Note: the PDK is modified. The flow below ran on IHP SG13G2 with a modified .lib file, in which the cells' delays, pin capacitances and power were randomly rescaled. The results are therefore not those of the original IHP SG13G2. The other PDK files (.lef, .gds, wire RC) are unchanged.

**config.mk**
```make
export PLATFORM = ihp-sg13g2
export DESIGN_NAME = spi_cmd_sequencer
export DESIGN_NICKNAME = d
export VERILOG_FILES = /design/src/rtl/spi_cmd_sequencer.sv
export SDC_FILE = /design/constraint.sdc
export NUM_CORES = 1
export LEC_CHECK = 0
export ABC_AREA = 1
export ABC_CLOCK_PERIOD_IN_PS = 1650
export BUFFER_PORTS_ARGS = -buffer_cell sg13g2_buf_2
export CORE_MARGIN = 20
export CORE_UTILIZATION = 39
export CTS_BUF_LIST = sg13g2_buf_4 sg13g2_buf_8 sg13g2_buf_16
export CTS_CLUSTER_SIZE = 6
export DETAILED_ROUTE_END_ITERATION = 10
export LIB_FILES = /design/modified/sg13g2_stdcell_typ_1p20V_25C.lib
export PLACE_DENSITY = 0.73
export SYNTH_ARGS = -nofsm -noshare
export SYNTH_HDL_FRONTEND = slang
export SYNTH_SLANG_ARGS = --single-unit
export TNS_END_PERCENT = 10
```
**constraint.sdc**
```tcl
create_clock -name sys_clk -period 1.65 [get_ports sys_clk]
set_clock_uncertainty 0.2 [all_clocks]
set_input_delay 0.33 -clock sys_clk [delete_from_list [all_inputs] [get_ports sys_clk]]
set_output_delay 0.33 -clock sys_clk [all_outputs]
set_load 0.02 [all_outputs]
```
**src/rtl/spi_cmd_sequencer.sv**
```systemverilog
// SPI command sequencer: decodes a command byte then burst-writes data bytes
// into a small register bank, reporting good/bad frame completion.
module spi_cmd_sequencer #(
  parameter int ADDR_W    = 2,
  parameter int MAX_BURST = 4
) (
  input  logic                      sys_clk,
  input  logic                      sys_rst_n,
  input  logic [7:0]                rx_data,
  input  logic                      rx_valid,
  input  logic                      rx_err,
  input  logic                      cs_n,
  output logic [8*(2**ADDR_W)-1:0]  cfg_regs,
  output logic                      wr_stb,
  output logic [ADDR_W-1:0]         wr_addr,
  output logic                      frame_done,
  output logic                      frame_err,
  output logic                      busy
);

  typedef enum logic [1:0] {IDLE, CMD, DATA, DROP} state_t;

  state_t            state;
  state_t            proc_state;
  state_t            nxt_state;
  logic [ADDR_W-1:0] addr;
  logic [ADDR_W-1:0] nxt_addr;
  logic [7:0]        count;
  logic [7:0]        nxt_count;
  logic              err_flag;
  logic              nxt_err;
  logic              do_write;
  logic              frame_end;
  logic              cmd_ok;

  // A write command has bit 7 set and no bits above the address field.
  assign cmd_ok = rx_data[7] && ((rx_data[6:0] >> ADDR_W) == 7'd0);

  // The received byte/error is applied first; a frame end seen in the same
  // cycle then judges the frame on that updated state.
  always_comb begin
    proc_state = state;
    nxt_addr   = addr;
    nxt_count  = count;
    nxt_err    = err_flag;
    do_write   = 1'b0;
    case (state)
      IDLE: begin
        if (!cs_n) begin
          proc_state = CMD;
          nxt_err    = 1'b0;
        end
      end
      CMD: begin
        if (rx_err) begin
          proc_state = DROP;
          nxt_err    = 1'b1;
        end else if (rx_valid) begin
          if (cmd_ok) begin
            proc_state = DATA;
            nxt_addr   = rx_data[ADDR_W-1:0];
            nxt_count  = 8'd0;
          end else begin
            proc_state = DROP;
            nxt_err    = 1'b1;
          end
        end
      end
      DATA: begin
        if (rx_err) begin
          proc_state = DROP;
          nxt_err    = 1'b1;
        end else if (rx_valid) begin
          if (count < 8'(MAX_BURST)) begin
            do_write  = 1'b1;
            nxt_addr  = addr + ADDR_W'(1);
            nxt_count = count + 8'd1;
          end else begin
            proc_state = DROP;
            nxt_err    = 1'b1;
          end
        end
      end
      default: ;
    endcase
    frame_end = (state != IDLE) && cs_n;
    nxt_state = frame_end ? IDLE : proc_state;
  end

  always_ff @(posedge sys_clk or negedge sys_rst_n) begin
    if (!sys_rst_n) begin
      state      <= IDLE;
      addr       <= '0;
      count      <= 8'd0;
      err_flag   <= 1'b0;
      cfg_regs   <= '0;
      wr_stb     <= 1'b0;
      wr_addr    <= '0;
      frame_done <= 1'b0;
      frame_err  <= 1'b0;
      busy       <= 1'b0;
    end else begin
      state      <= nxt_state;
      addr       <= nxt_addr;
      count      <= nxt_count;
      err_flag   <= nxt_err;
      wr_stb     <= do_write;
      if (do_write) begin
        cfg_regs[int'(addr)*8 +: 8] <= rx_data;
        wr_addr                     <= addr;
      end
      frame_err  <= frame_end && nxt_err;
      frame_done <= frame_end && !nxt_err && (proc_state == DATA) && (nxt_count != 8'd0);
      busy       <= (nxt_state != IDLE);
    end
  end

endmodule

```
**ihp-sg13g2_excerpts/config.mk**
```make
# Excerpt of ihp-sg13g2/config.mk
# The design's config.mk overrides what is set with ?=.
export DONT_USE_CELLS += \
sg13g2_lgcp_1 \
sg13g2_sighold \
sg13g2_slgcp_1 \
sg13g2_dfrbp_2
export MIN_ROUTING_LAYER    ?= Metal2
export MAX_ROUTING_LAYER    ?= Metal5
```
**ihp-sg13g2_excerpts/tech.lef**
```lef
# Excerpt of ihp-sg13g2/lef/sg13g2_tech.lef
LAYER Metal2
  TYPE ROUTING ;
  DIRECTION VERTICAL ;
  PITCH 0.48 ;
  WIDTH 0.20 ;
END Metal2
LAYER Metal3
  TYPE ROUTING ;
  DIRECTION HORIZONTAL ;
  PITCH 0.42 ;
  WIDTH 0.20 ;
END Metal3
LAYER Metal4
  TYPE ROUTING ;
  DIRECTION VERTICAL ;
  PITCH 0.48 ;
  WIDTH 0.20 ;
END Metal4
LAYER Metal5
  TYPE ROUTING ;
  DIRECTION HORIZONTAL ;
  PITCH 0.42 ;
  WIDTH 0.20 ;
END Metal5
# Excerpt of ihp-sg13g2/lef/sg13g2_stdcell.lef
SITE CoreSite
  CLASS CORE ;
  SIZE 0.48 BY 3.78 ;
END CoreSite
```
**ihp-sg13g2_excerpts/setRC.tcl**
```tcl
# Excerpt of ihp-sg13g2/setRC.tcl
# Resistance in kohm and capacitance in pF, per um of wire. Final timing uses extracted values instead.
set_layer_rc -layer Metal2 -resistance 2.53519E-03 -capacitance 1.69121E-04
set_layer_rc -layer Metal3 -resistance 1.54329E-03 -capacitance 1.82832E-04
set_layer_rc -layer Metal4 -resistance 6.31424E-04 -capacitance 1.66454E-04
set_layer_rc -layer Metal5 -resistance 6.84051E-04 -capacitance 8.57431E-05
set_wire_rc -signal -resistance 2.07259E-03 -capacitance 1.73072E-04
set_wire_rc -clock -resistance 2.48603E-03 -capacitance 1.44812E-04
```
**ihp-sg13g2_excerpts/modified/cells.lib**
```liberty
/* modified .lib: these are not the original PDK's values */
/* An excerpt, not the whole library; the values are the modified ones that the flow read. Cells:
   for some kinds of gate, the type with the most total area after synthesis. Some cells of the
   worst setup path after synthesis are included. Some of that path's arcs have their delay table,
   with only the index points near the path's slews and loads. Where several tables fit an arc's
   edges, the slowest sets its delay; tables that set no delay on this path are left out. The other
   tables are samples, cut to their first index points. Everything else is left out. */
/* /design/modified/sg13g2_stdcell_typ_1p20V_25C.lib (modified) */
library (sg13g2_stdcell_typ_1p20V_25C) {
  delay_model : table_lookup;
  capacitive_load_unit (1,pf);
  leakage_power_unit : "1pW";
  time_unit : "1ns";
  voltage_unit : "1V";
  nom_voltage : 1.2;
  power_lut_template (POWER_7x7ds1) {
    variable_1 : input_transition_time;
    variable_2 : total_output_net_capacitance;
  }
  lu_table_template (TIMING_DELAY_7x7ds1) {
    variable_1 : input_net_transition;
    variable_2 : total_output_net_capacitance;
  }
  power_lut_template (passive_POWER_7x1ds1) {
    variable_1 : input_transition_time;
  }
  cell (sg13g2_a21oi_1) {
    area : 9.072;
    cell_leakage_power : 122.49;
    pin (Y) {
      direction : "output";
      function : "!((A1*A2)+B1)";
      max_capacitance : 0.3;
      timing () {
        related_pin : "A1";
        timing_sense : negative_unate;
        timing_type : combinational;
        cell_rise (TIMING_DELAY_7x7ds1) {
          index_1 ("0.0186, 0.0966");
          index_2 ("0.001, 0.0234, 0.039");
          values ( \
            "0.0572304, 0.218018, 0.327858", \
            "0.0886303, 0.257618, 0.367975" \
          );
        }
      }
    }
    pin (A1) {
      direction : "input";
      capacitance : 0.00340573;
      rise_capacitance : 0.00337409;
      fall_capacitance : 0.00343737;
    }
    pin (A2) {
      direction : "input";
      capacitance : 0.00344592;
      rise_capacitance : 0.00349828;
      fall_capacitance : 0.00339357;
    }
    pin (B1) {
      direction : "input";
      capacitance : 0.00325247;
      rise_capacitance : 0.00333214;
      fall_capacitance : 0.0031728;
    }
  }
  cell (sg13g2_and2_1) {
    area : 9.072;
    cell_leakage_power : 127.977;
    pin (X) {
      direction : "output";
      function : "(A*B)";
      max_capacitance : 0.3;
      timing () {
        related_pin : "A";
        timing_sense : positive_unate;
        timing_type : combinational;
        cell_rise (TIMING_DELAY_7x7ds1) {
          index_1 ("0.0186, 0.0966, 0.174");
          index_2 ("0.001, 0.0234");
          values ( \
            "0.0967943, 0.19722", \
            "0.143791, 0.245638", \
            "0.174632, 0.277685" \
          );
        }
      }
    }
    pin (A) {
      direction : "input";
      capacitance : 0.00322905;
      rise_capacitance : 0.00323135;
      fall_capacitance : 0.00322674;
    }
    pin (B) {
      direction : "input";
      capacitance : 0.00322087;
      rise_capacitance : 0.00328866;
      fall_capacitance : 0.00315308;
    }
  }
  cell (sg13g2_buf_16) {
    area : 45.36;
    cell_leakage_power : 1219.14;
    pin (X) {
      direction : "output";
      function : "A";
      max_capacitance : 4.8;
      timing () {
        related_pin : "A";
        timing_sense : positive_unate;
        timing_type : combinational;
        cell_fall (TIMING_DELAY_7x7ds1) {
          index_1 ("0.0186, 0.0966, 0.174");
          index_2 ("0.001, 0.3744");
          values ( \
            "0.0732226, 0.15029", \
            "0.116182, 0.19475", \
            "0.144705, 0.225642" \
          );
        }
      }
    }
    pin (A) {
      direction : "input";
      capacitance : 0.0213124;
      rise_capacitance : 0.0216697;
      fall_capacitance : 0.020955;
    }
  }
  cell (sg13g2_dfrbpq_1) {
    area : 48.9888;
    cell_leakage_power : 561.568;
    pin (Q) {
      direction : "output";
      function : "IQ";
      max_capacitance : 0.3;
      timing () {
        related_pin : "CLK";
        timing_sense : non_unate;
        timing_type : rising_edge;
        cell_rise (TIMING_DELAY_7x7ds1) {
          index_1 ("0.0186, 0.0966");
          index_2 ("0.001, 0.0234, 0.039");
          values ( \
            "0.12036, 0.170598, 0.203951", \
            "0.14929, 0.199971, 0.233413" \
          );
        }
      }
    }
    pin (CLK) {
      direction : "input";
      capacitance : 0.00276968;
      rise_capacitance : 0.00296935;
      fall_capacitance : 0.00253673;
      internal_power () {
        rise_power (passive_POWER_7x1ds1) {
          index_1 ("0.0186, 0.0966, 0.174");
          values ( \
            "0.00563387, 0.00543685, 0.00545032" \
          );
        }
      }
    }
    pin (D) {
      direction : "input";
      capacitance : 0.00141962;
      rise_capacitance : 0.00140953;
      fall_capacitance : 0.00142972;
    }
    pin (RESET_B) {
      direction : "input";
      capacitance : 0.00508666;
      rise_capacitance : 0.00509659;
      fall_capacitance : 0.00507838;
    }
    ff (IQ,IQN) {
      clear : "RESET_B'";
      clocked_on : "CLK";
      next_state : "D";
    }
  }
  cell (sg13g2_inv_1) {
    area : 5.4432;
    cell_leakage_power : 113.406;
    pin (Y) {
      direction : "output";
      function : "!(A)";
      max_capacitance : 0.3;
      timing () {
        related_pin : "A";
        timing_sense : negative_unate;
        timing_type : combinational;
        cell_rise (TIMING_DELAY_7x7ds1) {
          index_1 ("0.0186, 0.0966");
          index_2 ("0.001, 0.0234, 0.039");
          values ( \
            "0.0234438, 0.0967825, 0.146076", \
            "0.0454101, 0.145212, 0.19647" \
          );
        }
      }
    }
    pin (A) {
      direction : "input";
      capacitance : 0.00272408;
      rise_capacitance : 0.00277324;
      fall_capacitance : 0.00267492;
    }
  }
  cell (sg13g2_inv_4) {
    area : 10.8864;
    pin (Y) {
      direction : "output";
      function : "!(A)";
      max_capacitance : 1.2;
      timing () {
        related_pin : "A";
        timing_sense : negative_unate;
        timing_type : combinational;
        cell_rise (TIMING_DELAY_7x7ds1) {
          index_1 ("0.0966, 0.174, 0.3294");
          index_2 ("0.001, 0.0936");
          values ( \
            "0.0354152, 0.144579", \
            "0.0432868, 0.182788", \
            "0.0523881, 0.2419" \
          );
        }
      }
    }
    pin (A) {
      direction : "input";
      capacitance : 0.01066;
      rise_capacitance : 0.0108512;
      fall_capacitance : 0.0104688;
    }
  }
  cell (sg13g2_nand2_1) {
    area : 7.2576;
    cell_leakage_power : 112.119;
    pin (Y) {
      direction : "output";
      function : "!(A*B)";
      max_capacitance : 0.3;
      internal_power () {
        related_pin : "B";
        rise_power (POWER_7x7ds1) {
          index_1 ("0.0186, 0.0966, 0.174");
          index_2 ("0.001, 0.0234, 0.039");
          values ( \
            "0.00132352, 0.00142363, 0.00140688", \
            "0.00122002, 0.00133127, 0.00133479", \
            "0.00129895, 0.00128942, 0.0013146" \
          );
        }
      }
    }
    pin (A) {
      direction : "input";
      capacitance : 0.00352083;
      rise_capacitance : 0.00357172;
      fall_capacitance : 0.00346995;
    }
    pin (B) {
      direction : "input";
      capacitance : 0.00363331;
      rise_capacitance : 0.00377716;
      fall_capacitance : 0.00348944;
    }
  }
  cell (sg13g2_nand2_2) {
    area : 10.8864;
    pin (Y) {
      direction : "output";
      function : "!(A*B)";
      max_capacitance : 0.6;
      timing () {
        related_pin : "A";
        timing_sense : negative_unate;
        timing_type : combinational;
        cell_fall (TIMING_DELAY_7x7ds1) {
          index_1 ("0.0186, 0.0966");
          index_2 ("0.001, 0.0468");
          values ( \
            "0.0341436, 0.158039", \
            "0.059857, 0.208959" \
          );
        }
      }
    }
    pin (A) {
      direction : "input";
      capacitance : 0.00682178;
      rise_capacitance : 0.00693475;
      fall_capacitance : 0.00670882;
    }
    pin (B) {
      direction : "input";
      capacitance : 0.00697002;
      rise_capacitance : 0.00726182;
      fall_capacitance : 0.00667822;
    }
  }
  cell (sg13g2_nand2b_1) {
    area : 9.072;
    pin (Y) {
      direction : "output";
      function : "!(!A_N*B)";
      max_capacitance : 0.3;
      timing () {
        related_pin : "A_N";
        timing_sense : positive_unate;
        timing_type : combinational;
        cell_fall (TIMING_DELAY_7x7ds1) {
          index_1 ("0.0186, 0.0966");
          index_2 ("0.001, 0.0234, 0.039");
          values ( \
            "0.0770599, 0.195184, 0.274001", \
            "0.116675, 0.235529, 0.314536" \
          );
        }
      }
    }
    pin (A_N) {
      direction : "input";
      capacitance : 0.00273546;
      rise_capacitance : 0.00277196;
      fall_capacitance : 0.00269896;
    }
    pin (B) {
      direction : "input";
      capacitance : 0.00369095;
      rise_capacitance : 0.00383533;
      fall_capacitance : 0.00354659;
    }
  }
  cell (sg13g2_nand3_1) {
    area : 9.072;
    pin (Y) {
      direction : "output";
      function : "!(A*B*C)";
      max_capacitance : 0.3;
      timing () {
        related_pin : "A";
        timing_sense : negative_unate;
        timing_type : combinational;
        cell_fall (TIMING_DELAY_7x7ds1) {
          index_1 ("0.0186, 0.0966");
          index_2 ("0.001, 0.0234, 0.039");
          values ( \
            "0.0540334, 0.221699, 0.336166", \
            "0.0853873, 0.26701, 0.382129" \
          );
        }
      }
    }
    pin (A) {
      direction : "input";
      capacitance : 0.00351332;
      rise_capacitance : 0.0035572;
      fall_capacitance : 0.00346944;
    }
    pin (B) {
      direction : "input";
      capacitance : 0.00367158;
      rise_capacitance : 0.00380019;
      fall_capacitance : 0.00354297;
    }
    pin (C) {
      direction : "input";
      capacitance : 0.00363459;
      rise_capacitance : 0.00378231;
      fall_capacitance : 0.00348687;
    }
  }
  cell (sg13g2_nor2_1) {
    area : 7.2576;
    cell_leakage_power : 82.9235;
    pin (Y) {
      direction : "output";
      function : "!(A+B)";
      max_capacitance : 0.3;
      timing () {
        related_pin : "A";
        timing_sense : negative_unate;
        timing_type : combinational;
        cell_rise (TIMING_DELAY_7x7ds1) {
          index_1 ("0.0186, 0.0966");
          index_2 ("0.001, 0.0234");
          values ( \
            "0.0591465, 0.243813", \
            "0.0925109, 0.287696" \
          );
        }
      }
    }
    pin (A) {
      direction : "input";
      capacitance : 0.00413532;
      rise_capacitance : 0.00409656;
      fall_capacitance : 0.00417408;
    }
    pin (B) {
      direction : "input";
      capacitance : 0.00396992;
      rise_capacitance : 0.00407017;
      fall_capacitance : 0.00386966;
    }
  }
  cell (sg13g2_o21ai_1) {
    area : 9.072;
    cell_leakage_power : 221.62;
    pin (Y) {
      direction : "output";
      function : "!((A1+A2)*B1)";
      max_capacitance : 0.3;
      timing () {
        related_pin : "B1";
        timing_sense : negative_unate;
        timing_type : combinational;
        when : "(!A1 * A2)";
        cell_fall (TIMING_DELAY_7x7ds1) {
          index_1 ("0.0186, 0.0966");
          index_2 ("0.001, 0.0234");
          values ( \
            "0.0345017, 0.141726", \
            "0.0579901, 0.186343" \
          );
        }
      }
      internal_power () {
        related_pin : "B1";
        rise_power (POWER_7x7ds1) {
          index_1 ("0.0186, 0.0966, 0.174");
          index_2 ("0.001, 0.0234");
          values ( \
            "0.00107021, 0.00139475", \
            "0.000973288, 0.00124559", \
            "0.00106699, 0.00115418" \
          );
        }
      }
    }
    pin (A1) {
      direction : "input";
      capacitance : 0.00445045;
      rise_capacitance : 0.00457272;
      fall_capacitance : 0.00432817;
    }
    pin (A2) {
      direction : "input";
      capacitance : 0.00440959;
      rise_capacitance : 0.00465635;
      fall_capacitance : 0.00416283;
    }
    pin (B1) {
      direction : "input";
      capacitance : 0.00423671;
      rise_capacitance : 0.0043555;
      fall_capacitance : 0.00411792;
    }
  }
  cell (sg13g2_or3_1) {
    area : 12.7008;
    cell_leakage_power : 151.185;
    pin (X) {
      direction : "output";
      function : "(A+B+C)";
      max_capacitance : 0.3;
      timing () {
        related_pin : "A";
        timing_sense : positive_unate;
        timing_type : combinational;
        cell_rise (TIMING_DELAY_7x7ds1) {
          index_1 ("0.0186, 0.0966");
          index_2 ("0.001, 0.0234");
          values ( \
            "0.0555185, 0.113689", \
            "0.0906801, 0.14919" \
          );
        }
      }
    }
    pin (A) {
      direction : "input";
      capacitance : 0.00243858;
      rise_capacitance : 0.00244852;
      fall_capacitance : 0.00242864;
    }
    pin (B) {
      direction : "input";
      capacitance : 0.00237597;
      rise_capacitance : 0.00241052;
      fall_capacitance : 0.00234143;
    }
    pin (C) {
      direction : "input";
      capacitance : 0.0022589;
      rise_capacitance : 0.00234943;
      fall_capacitance : 0.00216837;
    }
  }
}
```
Results with the modified .lib:
# Cells and area after synthesis, for the excerpt's cell types
[synth_cell_usage] cell_type="dfrbpq_1" count=51 total_area_um2=2498.4
[synth_cell_usage] cell_type="nand2_1" count=52 total_area_um2=377.4
[synth_cell_usage] cell_type="o21ai_1" count=37 total_area_um2=335.7
[synth_cell_usage] cell_type="inv_1" count=27 total_area_um2=147.0
[synth_cell_usage] cell_type="buf_16" count=2 total_area_um2=90.7
[synth_cell_usage] cell_type="nand2_2" count=8 total_area_um2=87.1
[synth_cell_usage] cell_type="a21oi_1" count=8 total_area_um2=72.6
[synth_cell_usage] cell_type="nand3_1" count=7 total_area_um2=63.5
[synth_cell_usage] cell_type="nor2_1" count=8 total_area_um2=58.1
[synth_cell_usage] cell_type="or3_1" count=4 total_area_um2=50.8
[synth_cell_usage] cell_type="nand2b_1" count=3 total_area_um2=27.2
[synth_cell_usage] cell_type="and2_1" count=2 total_area_um2=18.1
[synth_cell_usage] cell_type="inv_4" count=1 total_area_um2=10.9
[synth_cell_usage] cell_type="types not in the excerpt (12)" count=24 total_area_um2=268.4
[synth_cell_usage] cell_type="all cells" count=234 total_area_um2=4105.9

# Worst setup path after synthesis, arc by arc
# No wires, ideal clock.
[synth_path_start] path_type="in2reg" input_arrival_ns=0.3300
[synth_arcs] cell_type="nand2b_1" arc="A_N->Y" edges="fall->fall" input_transition_ns=0.0000 load_cap_pF=0.0074 cell_delay_ns=0.1014 out_arrival_ns=0.4314
[synth_arcs] cell_type="inv_1" arc="A->Y" edges="fall->rise" input_transition_ns=0.0699 load_cap_pF=0.0143 cell_delay_ns=0.0919 out_arrival_ns=0.5233
[synth_arcs] cell_type="nand2_2" arc="A->Y" edges="rise->fall" input_transition_ns=0.0835 load_cap_pF=0.0072 cell_delay_ns=0.0753 out_arrival_ns=0.5986
[synth_arcs] cell_type="nand2b_2" arc="A_N->Y" edges="fall->fall" input_transition_ns=0.0658 load_cap_pF=0.0250 cell_delay_ns=0.1990 out_arrival_ns=0.7976
[synth_arcs] cell_type="inv_4" arc="A->Y" edges="fall->rise" input_transition_ns=0.1073 load_cap_pF=0.0226 cell_delay_ns=0.0629 out_arrival_ns=0.8605
[synth_arcs] cell_type="nand3_1" arc="A->Y" edges="rise->fall" input_transition_ns=0.0515 load_cap_pF=0.0044 cell_delay_ns=0.0938 out_arrival_ns=0.9543
[synth_arcs] cell_type="buf_4" arc="A->X" edges="fall->fall" input_transition_ns=0.0816 load_cap_pF=0.0418 cell_delay_ns=0.1407 out_arrival_ns=1.0950
[synth_arcs] cell_type="buf_16" arc="A->X" edges="fall->fall" input_transition_ns=0.0552 load_cap_pF=0.0467 cell_delay_ns=0.1029 out_arrival_ns=1.1979
[synth_arcs] cell_type="nand2_2" arc="A->Y" edges="fall->rise" input_transition_ns=0.0300 load_cap_pF=0.0044 cell_delay_ns=0.0348 out_arrival_ns=1.2327
[synth_arcs] cell_type="o21ai_1" arc="B1->Y" edges="rise->fall" input_transition_ns=0.0393 load_cap_pF=0.0014 cell_delay_ns=0.0429 out_arrival_ns=1.2756
[synth_path_end] arrival_time_ns=1.2756 required_time_ns=1.3534 path_slack_ns=0.0778

Results with the modified .lib:
==> summary.md <==
| Metric | Value |
|---|---|
| Die Span X | `about 140 µm` |
| Count of pins over their slew limit | `0` |
| Wire length per cell after detailed routing | `between 20 and 25 µm` |
| Vertical die dimension | `around 140 µm` |
| Setup repair after global routing missed its margin | `false` |
| Clk buf depth | `2` |
| Pins over their fanout limit | `0` |
| TritonCTS clock tree | `built` |
| Combinational group share of total power | `11.7%` |
| Hold Worst Slack | `53.72 ps` |
| Metal3 Usage GRT | `between 8 and 9%` |
| Crit Path Category | `reg -> reg` |
| Mean instance size in the synthesized netlist | `about 18 µm²` |
| Post-CTS Repair Setup Buffers | `0` |
| Worst-Skew Late Latency | `around 290 ps` |
| Metal2 demand-to-capacity share in global routing | `12.50%` |
| Delay-heaviest family, CP | `simple AND/OR/NAND/NOR gates` |
| Sort of element at the start of the critical path | `register` |
| Hold Fails Final Rpt | `0` |
| Post-CTS sizing | `0` |
| Routed WL | `approximately 7500 µm` |
| Share of the yosys chip area belonging to registers | `around 61%` |
| Actual transition at the worst max-transition pin | `~230 ps` |
| Starting density of the core | `approximately two fifths` |
| Port-buffer cells | `50` |
| Post-route ant nets | `0` |
| Required time at the worst-slack endpoint | `around 1700 ps` |
| Syn-to-layout area delta | `18.03%` |
| Final net count | `between 300 and 400` |
| Most common library cell in the layout ignoring fill and taps | `sg13g2_buf_2` |
| Synthesized flop and latch total | `~50` |
| Final Core Density | `roughly half` |
| Count of different cell masters after synthesis | `25` |
| Net switching power figure | `~0.42 mW` |
| Buf/Inv on CP | `4` |
| Fraction of final layout cells sized beyond drive strength 1 | `~28%` |
| Warnings, synthesis | `1` |
| H-tree lvl count | `3` |
| Global-route wire length before repair | `around 12000 µm` |
| Result of the run | `finished, final reports clean` |
| Fmax achieved | `675.7 MHz` |
| Core area | `around 0.010 mm²` |
| Sort of element at the end of the critical path | `register` |
| Leakage component of the power | `around 450 nW` |
| GRT Residual Overflow | `0` |
| Worst voltage drop across the vdd grid | `a little over 0.004 V` |
| Internal power | `between 1 and 1.5 mW` |
| Length of routed Metal4 wiring | `122 µm` |
| Detailed placement HPWL | `~6000 µm` |
| Share of the clock period used by the worst path after layout | `89.70%` |
| Max-cap viol count | `0` |
| Highest fanout seen on the critical path | `7` |
| Die area | `between 0.02 and 0.025 mm²` |
| Delay contributed by the slowest stage of the critical path | `roughly 200 ps` |
| Total global routing track utilization | `between 5 and 6%` |
| Vias after detailed routing | `~1800` |
| Shortest clock period the worst path allows after layout | `1480 ps` |
| Clock Tree Root | `sg13g2_buf_4` |
| Number of instances in the synthesized netlist | `roughly 230` |
| DR WL Metal3 | `3385 µm` |
| Setup-violating endpoint count in the final report | `0` |
| Ordered list of cells on the worst path | `inv_1, nand2b_1, or3_1, inv_2, nand2b_2, inv_4, nand3_1, buf_2, nand2_1, o21ai_1` |
| Worst Hold Class | `in -> reg` |
| Pin count of the biggest net entering global routing | `9` |
| Number of remaining DRC errors | `0` |
| Most frequent cells in the layout | `58 x sg13g2_buf_2, 52 x sg13g2_nand2_1, 51 x sg13g2_dfrbpq_1` |
| Slew Limit Headroom | `roughly nine tenths` |
| Power Dens Cells | `about 300 mW/mm²` |
| Number of I/O pins | `about 50` |
| Global routing usage on Metal4 | `0%` |
| Cell at the slowest stage of the critical path | `sg13g2_buf_2` |
| Post-Syn Nets | `roughly 250` |
| Relative contribution of the clock network to total power | `26.5%` |
| CP arrival | `about 1500 ps` |
| Switching Share | `between 20% and 30%` |
| DRC marker count from the first detailed-route iteration | `88` |
| Num CTS Buffers | `9` |
| Number of detailed-route iterations in the first pass | `4` |
| Number of antenna violations at the first check in global routing | `0` |
| Routed via count divided by cell count | `~5.6` |
| Clock-pin slew reported for the worst setup and hold paths after clock tree synthesis | `60 ps` |
| Count of antenna diodes in the layout | `0` |
| Number of buffers inserted for hold repair after clock tree synthesis | `0` |
| TAP cells | `0` |
| Count of standard-cell rows | `26` |
| Length of routed wiring on Metal2 | `around 3900 µm` |
| Post-Syn Area | `between 0.004 and 0.005 mm²` |
| Number of sinks handled by clock tree synthesis | `51` |
| Sequential cell fraction of total power | `about three fifths` |
| Placer Congestion | `around 0.49` |
| Number of global-route vias before repair | `approximately 1900` |
| Grt peak-use layer | `Metal2` |
[final cells by class]
cell class                      count  area (µm²)
Fill cell                         605        5202
Sequential cell                    51        2498
Multi-Input combinational cell    143        1256
Timing Repair Buffer               80       736.6
Inverter                           32       197.8
Clock buffer                        9       130.6
Clock inverter                      5       27.22
[path summary, 6_finish.rpt]
kind                             from      endpoint  slack, ps  cells after the start
hold reg to reg            wr_addr[0]    wr_addr[0]         60                      2
setup / recovery             count[6]   cfg_regs[8]        170                     10
hold / removal                   cs_n          busy         50                      2
max in group asynchronous   sys_rst_n    frame_done        760                      3
setup reg to reg             count[6]   cfg_regs[8]        170                     10
min in group asynchronous   sys_rst_n  cfg_regs[24]         60                      1
[kinds of logic after synthesis]
logic type | count (synthesis) | share of synthesized area, %
compound gates | 48 | 10.74
buf+inv | 40 | 8.573
flops | 51 | 60.85
simple gates | 95 | 19.84
[cell usage after synthesis (all sizes together)]
cell    instances  area, µm²
inv            32      197.8
nand2b          4      41.73
nand3           7      63.50
a21oi           8      72.58
and3            1      12.70
nand2          60      464.5
buf             8      154.2
a22oi           3      32.55
dfrbpq         51       2498
nor2            9      68.95
and2            2      18.14
or2             4      36.29
o21ai          37      335.7
or4             3      43.55
or3             5      65.32
[per-layer routing]
metal   part of all wire, %  vias to the layer above
Metal2                   53                      819
Metal3                   45                       22
Metal4                  1.6                        0
Metal1                    -                      961
Metal5                    0                        -
[flip-flops by register name, indices dropped and copies added, names as in the netlist]
name,flops
cfg_regs,32
count,8
frame_err,1
state,2
busy,1
wr_addr,2
addr,2
wr_stb,1
frame_done,1
err_flag,1
[power groups by stage]
| stage | registers (mW) | logic (mW) | clock network [mW] |
|---|---|---|---|
| 2_1_floorplan | 0.915 | 0.100 | 0 |
| 3_3_place_gp | 0.913 | 0.165 | 0 |
| 3_5_place_dp | 0.914 | 0.171 | 0 |
| 4_1_cts | 0.900 | 0.172 | 0.398 |
| 5_1_grt | 0.901 | 0.192 | 0.438 |
| 6_report | 0.900 | 0.170 | 0.387 |
[metrics by stage]
stage          setup WS (ps)  cells  TNS (ps)  instance area (µm²)  power [mW]
5_1_grt                64.18    320         0                 4846       1.532
6_report               170.0    320         0                 4846       1.457
2_1_floorplan          77.83    234         0                 4106       1.015
3_5_place_dp          -71.61    306     -1235                 4688       1.085
4_1_cts                180.8    320         0                 4846       1.470
3_3_place_gp          -30.23    306    -348.1                 4688       1.077
No activity file was read; power rests on OpenSTA's default activity.
